===== config.mk =====
export PLATFORM = ihp-sg13g2
export DESIGN_NAME = timer_counter0
export DESIGN_NICKNAME = d
export VERILOG_FILES = /design/src/rtl/timer_counter0.sv
export SDC_FILE = /design/constraint.sdc
export NUM_CORES = 1
export LEC_CHECK = 0
export ABC_CLOCK_PERIOD_IN_PS = 2500
export BUFFER_PORTS_ARGS = -buffer_cell sg13g2_buf_4
export CORE_MARGIN = 25
export CORE_UTILIZATION = 55
export CTS_CLUSTER_DIAMETER = 150
export DETAILED_ROUTE_END_ITERATION = 8
export PLACE_DENSITY = 0.8
export SLEW_MARGIN = 20
export SYNTH_ARGS = -nofsm -noshare
export SYNTH_HDL_FRONTEND = slang
export SYNTH_SLANG_ARGS = --single-unit

===== constraint.sdc =====
create_clock -name clk -period 2.5 [get_ports clk]
set_input_delay 0.125 -clock clk [delete_from_list [all_inputs] [get_ports clk]]
set_output_delay 0.125 -clock clk [all_outputs]
set_load 0.01 [all_outputs]

===== src/rtl/timer_counter0.sv =====
// 8051-style Timer/Counter 0: prescaled machine-cycle tick, modes 0-3, TF0 flag and mode-3 TF1 set pulse.
// Latency: count registers, tf0 and tf1_set all update on the same clk edge as the counting event.
// Backpressure: none; software writes take priority over counting and suppress overflow from the written half.
module timer_counter0 #(
  parameter int DIV = 12
) (
  input  logic       clk,
  input  logic       reset,
  input  logic [3:0] tmod,
  input  logic       tr0,
  input  logic       tr1,
  input  logic       int0_n,
  input  logic       t0_pin,
  input  logic [7:0] din,
  input  logic       wr_tl,
  input  logic       wr_th,
  input  logic       tf0_clr,
  output logic [7:0] tl,
  output logic [7:0] th,
  output logic       tf0,
  output logic       tf1_set
);

  localparam int PW = $clog2(DIV);

  logic [PW-1:0] pre;
  logic          mc_tick;
  logic          gate;
  logic          c_t;
  logic [1:0]    mode;
  logic          run;
  logic          t0_q;
  logic          inc;
  logic [12:0]   c13;
  logic [15:0]   c16;
  logic [7:0]    tl_nxt;
  logic [7:0]    th_nxt;
  logic          ovf0;
  logic          ovf1;

  assign gate    = tmod[3];
  assign c_t     = tmod[2];
  assign mode    = tmod[1:0];
  assign mc_tick = (pre == PW'(DIV - 1));
  assign run     = tr0 & (~gate | int0_n);
  // Counter mode counts a 1->0 transition seen across two machine-cycle samples of t0_pin.
  assign inc     = run & mc_tick & (~c_t | (t0_q & ~t0_pin));
  assign c13     = {th, tl[4:0]} + 13'd1;
  assign c16     = {th, tl} + 16'd1;

  // Free-running prescaler 0..DIV-1; mc_tick marks the last clk of each machine cycle.
  always_ff @(posedge clk) begin
    if (reset || mc_tick) pre <= '0;
    else                  pre <= pre + PW'(1);
  end

  // Next count and overflow per mode; writes override the count of the half they target.
  always_comb begin
    tl_nxt = tl;
    th_nxt = th;
    ovf0   = 1'b0;
    ovf1   = 1'b0;
    case (mode)
      2'b00: if (inc) begin
        tl_nxt = {tl[7:5], c13[4:0]};
        th_nxt = c13[12:5];
        ovf0   = (c13 == 13'd0);
      end
      2'b01: if (inc) begin
        {th_nxt, tl_nxt} = c16;
        ovf0             = (c16 == 16'd0);
      end
      2'b10: if (inc) begin
        if (tl == 8'hFF) begin
          tl_nxt = th;
          ovf0   = 1'b1;
        end else begin
          tl_nxt = tl + 8'd1;
        end
      end
      default: begin
        if (inc) begin
          tl_nxt = tl + 8'd1;
          ovf0   = (tl == 8'hFF);
        end
        // TH half in mode 3 is a plain timer gated only by TR1.
        if (mc_tick && tr1) begin
          th_nxt = th + 8'd1;
          ovf1   = (th == 8'hFF);
        end
      end
    endcase
    if (wr_tl) begin
      tl_nxt = din;
      ovf0   = 1'b0;
      // In the cascaded modes a written TL produces no carry into TH.
      if (!mode[1]) th_nxt = th;
    end
    if (wr_th) begin
      th_nxt = din;
      if (!mode[1])      ovf0 = 1'b0;
      if (mode == 2'b11) ovf1 = 1'b0;
    end
  end

  // Count registers, flags and the machine-cycle sample of t0_pin.
  always_ff @(posedge clk) begin
    if (reset) begin
      tl      <= 8'h00;
      th      <= 8'h00;
      tf0     <= 1'b0;
      tf1_set <= 1'b0;
      t0_q    <= 1'b0;
    end else begin
      tl      <= tl_nxt;
      th      <= th_nxt;
      tf1_set <= ovf1;
      if (ovf0)         tf0 <= 1'b1;
      else if (tf0_clr) tf0 <= 1'b0;
      if (mc_tick) t0_q <= t0_pin;
    end
  end

endmodule


==> flow_metrics.tcl, run 1 <==
set metrics [dict create \
    layout_commonest_cell "buf_4" \
    syn_avg_cell_area_um2 13.3 \
    taps 0 \
    post-dp-hpwl_um 5890 \
    worstMarginPinSlew_ns 0.346 \
    final_area_um2 3920 \
    period_needed_ns 1.41 \
    maxCapViolations 0 \
    dp.cells 297 \
    via_per_inst 6.39 \
    syn-cell-area_um2 3120 \
    vias 1935 \
    synth-seq-area-share_pct 36.1 \
    drc 0 \
    finalSetupViolations 0 \
    worstSetupEndpointType "register" \
    peakVddDrop_mv 1.56 \
    drt_iter0_markers 126 \
    cts_hold_buf 0 \
    status "completed" \
    drtAntennaViolNets 0 \
    drv_fanout 0 \
    drv_slew 0 \
    period_share_pct 56.5 \
    crit_chain "nand4_1, nor4_1, mux2_1, a221oi_1, a21o_1" \
    whs_ns 0.103 \
    setup-tns-final_ns 0 \
    final_nets 325 \
    cts_inserted_buffers 5 \
    synth-main-ff-cell "dfrbpq_1" \
    total_power_uw 818 \
    crit_fanout 8 \
    max_freq_ghz 0.708 \
    firstDrtPassIters 4 \
    required_ns 2.58 \
    cts_root_buffer "buf_4" \
    crit_family "simple AND/OR/NAND/NOR gates" \
    layout-drive-gt1-share_pct 15.8 \
    die-area_um2 15700 \
    fin_worst_skew_ns 0.00918 \
    place_congestion 0.503 \
    hold_class "in2reg" \
    cp-start-kind "register" \
    synthesis.instances 235 \
    io_pins 39 \
    slew_headroom_pct 86.2 \
    overflow 0 \
    dpl-instance-area_um2 3840 \
    p_per_area_nw_per_um2 209 \
    final_cell_mix "buf_4, dfrbpq_1, tiehi" \
    rows 19 \
    area_delta_synth_final_pct 25.4 \
    crit_arrival_ns 1.50 \
    cp_slowest_cell "nand4_1" \
    cts_setup_buffers 0 \
    hold_viol 0 \
    cts_tree "built" \
    grt_antenna_before_repair 0 \
    cts.sinks 23 \
    p_leak_uw 0.108 \
    coreArea_um2 5380 \
    ys_seq_elements 23 \
    path_clk_slew_ns 0.05 \
    final_cells 303 \
    ys_warn_count 1 \
    clockBufferDepth 2 \
    die_w_um 125 \
    worst-path-buf-inv 0 \
    path_class "reg2reg" \
    diodes 0 \
    cp_slowest_stage_delay_ns 0.33 \
    grt_max_degree 9 \
    wire_per_inst_um 24.3 \
    cts_resized 0 \
    htreeDepth 2 \
    grt_pass1_wl_um 11700 \
    grtUsageTotal_pct 6.55 \
    synth_cell_types 32 \
    die_h_um 125 \
    grt_pass1_vias 1831 \
    io_buffers 38 \
    initial_core_util_pct 58.1 \
    finalWirelength_um 7350 \
    insertion_delay_ns 0.20 \
    rsz0062_at_grt "no" \
]
## kinds of logic (layout without fill, tap and decap cells)
logic type	count (synthesis)	after routing	synth area share (%)
compound gates	51	51	17.4
flops	23	23	36.1
simple gates	127	127	38.1
other cells	1	23	0.232
buf+inv	29	75	6.04
mux	3	3	1.74
xor+xnor	1	1	0.465
## synthesized netlist by cell type, drive strengths merged (7+ instances only)
cell,n,area [um^2]
a21o,7,88.9
a21oi,12,114
a221oi,7,102
and2,8,72.6
buf,11,90.7
dfrbpq,23,1130
inv,18,98.0
nand2,16,120
nand3,19,172
nand4,10,109
nor2,20,145
nor3,18,178
nor4,12,131
o21ai,19,172
## metal layers
metal | global-route usage, % | wire [um] | share of wire, %
Metal3 | 10.1 | 3260 | 44
Metal5 | 0 | 17 | 0.23
Metal4 | 0 | 473 | 6.4
Metal2 | 16.9 | 3600 | 49
## path summary, 6_finish.rpt
kind | cells after the start | from | slack [ns] | end
worst min-delay path | 3 | din[4] | 0.10 | tl[4]$_SDFFE_PP0P_
worst max register to register | 5 | tl[0]$_SDFFE_PP0P_ | 1.09 | th[4]$_SDFFE_PP0P_
worst min register to register | 2 | tf0$_SDFFE_PP0P_ | 0.29 | tf0$_SDFFE_PP0P_
worst max-delay path | 5 | tl[0]$_SDFFE_PP0P_ | 1.09 | th[4]$_SDFFE_PP0P_
## report_power, final
group	internal, uW	switching (uW)
clock	75.1	85.7
sequential	521	20.1
combinational	57.1	59.0
## state kept, by name, indices dropped and copies added, names as in the netlist
register  flops
t0_q          1
tf0           1
tf1_set       1
th            8
tl            8
pre           4
## through the flow
stage / setup slack [ns] / utilization, %
3_3_place_gp: 1.16 / 71.4
4_1_cts: 1.11 / 72.8
3_5_place_dp: 1.14 / 71.4
5_1_grt: 0.971 / 72.8
2_1_floorplan: 1.26 / -
6_report: 1.09 / 72.8
## worst register-to-register path, delay by kind of cell, from the launching register on
family             cells  stage delay [ns]
AOI/OAI and AO/OA      2             0.26
muxes                  1             0.21
DFF                    1             0.26
and+or+nand+nor        2             0.58
## layout make-up
class	instances	area, um^2
tie cells	23	167
clock buffers	5	72.6
multi-input cells	182	1800
fillers	279	1460
inverters	18	98.0
repair buffers	51	646
clock inverters	1	5.44
flip-flops and latches	23	1130
Note: power is estimated with default switching activity, not from simulation.
==> run 2: changes to the inputs <==
--- a/config.mk
+++ b/config.mk
@@ -5,7 +5,8 @@
 export SDC_FILE = /design/constraint.sdc
 export NUM_CORES = 1
 export LEC_CHECK = 0
-export ABC_CLOCK_PERIOD_IN_PS = 2500
+export ABC_AREA = 1
+export ABC_CLOCK_PERIOD_IN_PS = 1400
 export BUFFER_PORTS_ARGS = -buffer_cell sg13g2_buf_4
 export CORE_MARGIN = 25
 export CORE_UTILIZATION = 55
==> constraint.sdc (replaced) <==
create_clock -name clk -period 1.4 [get_ports clk]
set_input_delay 0.07 -clock clk [delete_from_list [all_inputs] [get_ports clk]]
set_output_delay 0.07 -clock clk [all_outputs]
set_load 0.01 [all_outputs]
==> flow_metrics.tcl, run 2 <==
set metrics [dict create \
    status "finished with violations" \
    violations "negative setup slack" \
    io_buffers 38 \
    hold-path-cell-count 2 \
    required_ns 1.47 \
    final_nets 391 \
    clockBufferDepth 2 \
    min_from "reset" \
    wire_per_inst_um 22.3 \
    switching_power_uw 317 \
    nFillCells 262 \
    ys_warn_count 1 \
    coreArea_um2 5410 \
    finalSetupViolations 2 \
    diodes 0 \
    grt_antenna_before_repair 0 \
    setup_ws_ns -0.0523 \
    finalWirelength_um 8210 \
    synth_cell_types 28 \
    period_share_pct 104 \
    vias 2095 \
    cp_slowest_cell "dfrbpq_2" \
    p_leak_uw 0.0891 \
    worstMarginPinSlew_ns 0.213 \
    overflow 0 \
    internal-power_uw 1190 \
    power_frac_comb_pct 18.1 \
    syn_avg_cell_area_um2 12.3 \
    regToRegEndpoint "tf0$_SDFFE_PP0P_" \
    via_per_inst 5.68 \
    cts_root_buffer "buf_4" \
    cp-start-kind "register" \
    path_class "reg2reg" \
    synth_top_cells_by_count "nand2_1, a21oi_1, inv_1" \
    maxCapViolations 0 \
    drv_slew 0 \
    p_sw_share_pct 21.1 \
    r2r_start "tl[1]$_SDFFE_PP0P_" \
    synthesis.instances 259 \
    seqPwrFrac_pct 63.0 \
    cts_inserted_buffers 5 \
    total_power_uw 1500 \
    post-dp-hpwl_um 6580 \
    whs_ns 0.0105 \
    grt_pass1_wl_um 12800 \
    cp_slowest_stage_delay_ns 0.19 \
    crit_fanout 7 \
    grtUsageTotal_pct 7.16 \
    final_cells 369 \
    initial_core_util_pct 58.8 \
    firstDrtPassIters 4 \
    htreeDepth 2 \
    crit_arrival_ns 1.53 \
    worstSetupEndpointType "register" \
    drt_iter0_markers 111 \
    yosysMostFrequentCell "nand2_1" \
    synthTopCellsByArea "dfrbpq_1, a21oi_1, nand2_1" \
    period_needed_ns 1.45 \
    slew_headroom_pct 91.5 \
    crit_chain "nand2_2, nor2_2, nand3_1, buf_2, nor2b_2, buf_8, nand3_1, nand2_1, nand3_1, nor2_1, nand2_1, nand2_1, nand2_1, nand2_1, nand2_1, a21oi_1" \
    final_cell_mix "nand2_1, buf_4, buf_1" \
    cts.sinks 23 \
    drv_fanout 0 \
    synth-seq-area-share_pct 35.4 \
    hold_viol 0 \
    synth-main-ff-cell "dfrbpq_1" \
    grt_max_degree 9 \
    synth_top_area_cell "dfrbpq_1" \
    cts_tree "built" \
    fin_worst_skew_ns 0.00953 \
    r2r_cells 16 \
    post-route-util_pct 80.7 \
    r2r_slack_ns -0.05 \
    die-area_um2 15900 \
    synth_top_area_share_pct 35.4 \
    rows 19 \
    crit_top_cell "nand2_1" \
    top_regs "th (8), tl (8), pre (4)" \
    clkPwrFrac_pct 18.9 \
    peakVddDrop_mv 3.42 \
    hold_class "in2reg" \
    holdPathEnd "pre[0]$_SDFF_PP0_" \
    drtAntennaViolNets 0 \
    p_per_area_nw_per_um2 345 \
    dp.cells 355 \
    ys_seq_elements 23 \
    syn-cell-area_um2 3180 \
    rsz0062_at_grt "yes" \
    io_pins 39 \
    insertion_delay_ns 0.19 \
    layout-drive-gt1-share_pct 19.0 \
    layout_commonest_cell "nand2_1" \
    drc 0 \
    path_clk_slew_ns 0.05 \
    die_h_um 126 \
    area_delta_synth_final_pct 37.2 \
    max_freq_ghz 0.689 \
    place_congestion 0.521 \
    die_w_um 126 \
    taps 0 \
    grt_pass1_vias 2070 \
    place_ws_ns -0.0634 \
]
## run 2: changes by cell type after synthesis, moves of 4 or more
| cell | before | now |
|---|---|---|
| a21o_1 | 7 | 0 |
| a21oi_1 | 11 | 39 |
| a221oi_1 | 7 | 0 |
| and2_1 | 8 | 2 |
| buf_1 | 8 | 4 |
| inv_1 | 18 | 30 |
| nand2_1 | 15 | 48 |
| nand4_1 | 10 | 5 |
| nor2b_1 | 6 | 1 |
| nor3_1 | 16 | 5 |
| nor4_1 | 12 | 1 |
| o21ai_1 | 19 | 23 |
| xnor2_1 | 1 | 14 |
## run 2: cells by family after synthesis
group / count (synthesis) / synth area share [%]
DFF: 23 / 35.4
buffers and inverters: 38 / 7.86
and+or+nand+nor: 112 / 29.3
xor gates and xnor gates: 15 / 6.84
AOI/OAI and AO/OA: 70 / 20.4
other: 1 / 0.228
## run 2: layout make-up
type / count / area (um^2) / share of cell area (%)
repair buffers: 89 / 971 / 22.2
flip-flops and latches: 23 / 1130 / 25.9
tie cells: 23 / 167 / 3.82
multi-input cells: 197 / 1840 / 42.1
inverters: 31 / 181 / 4.15
clock inverters: 1 / 5.44 / 0.125
clock buffers: 5 / 72.6 / 1.66
## run 2: how the worst max path moves through the flow
stage / from / slack, ns / end
6_report: tl[1]$_SDFFE_PP0P_ / -0.05 / tf0$_SDFFE_PP0P_
5_1_grt: tl[1]$_SDFFE_PP0P_ / -0.20 / tf0$_SDFFE_PP0P_
4_1_cts: tl[0]$_SDFFE_PP0P_ / -0.002 / tf0$_SDFFE_PP0P_
3_5_place_dp: tl[2]$_SDFFE_PP0P_ / -0.06 / tf0$_SDFFE_PP0P_
3_3_place_gp: tl[2]$_SDFFE_PP0P_ / -0.04 / tf0$_SDFFE_PP0P_
2_1_floorplan: tl[0]$_SDFFE_PP0P_ / 0.002 / tf0$_SDFFE_PP0P_
## run 2: through the flow
stage	TNS, ns	area, um^2
after CTS	-0.00220	4260
after global routing	-0.533	4370
final	-0.0555	4370
after detailed placement	-0.0890	4160
after global placement	-0.0547	4160
after floorplan	0	3350
## run 2: worst max-delay path: cells and delay by family (launching register included)
| family | cells | cell delay [ns] |
|---|---|---|
| flip-flops | 1 | 0.19 |
| AND/OR/NAND/NOR | 13 | 0.86 |
| AO/OA/AOI/OAI | 1 | 0.06 |
| buffers and inverters | 2 | 0.22 |
## run 2: routing by layer
metal | GRT usage [%] | wire length, um | vias to the layer above
Metal5 | 0 | 0 | -
Metal3 | 11.1 | 3490 | 116
Metal4 | 0.146 | 698 | 0
Metal2 | 18.2 | 4030 | 901
Metal1 | - | - | 1078
## run 2: repair_timing
| action | 4_1_cts | 5_1_grt |
|---|---|---|
| hold buffers | 0 | 0 |
| cloned | 0 | 0 |
| pin swaps | 1 | 7 |
| gates resized for setup | 3 | 16 |
| setup buffers | 3 | 6 |
| endpoints found under the setup margin | 3 | 16 |
## run 2: power groups by stage
| stage | clock network (uW) | logic, uW | registers [uW] |
|---|---|---|---|
| 4_1_cts | 288 | 266 | 947 |
| 3_5_place_dp | 0 | 263 | 957 |
| 2_1_floorplan | 0 | 126 | 968 |
| 5_1_grt | 308 | 302 | 951 |
| 6_report | 284 | 272 | 948 |
| 3_3_place_gp | 0 | 259 | 956 |
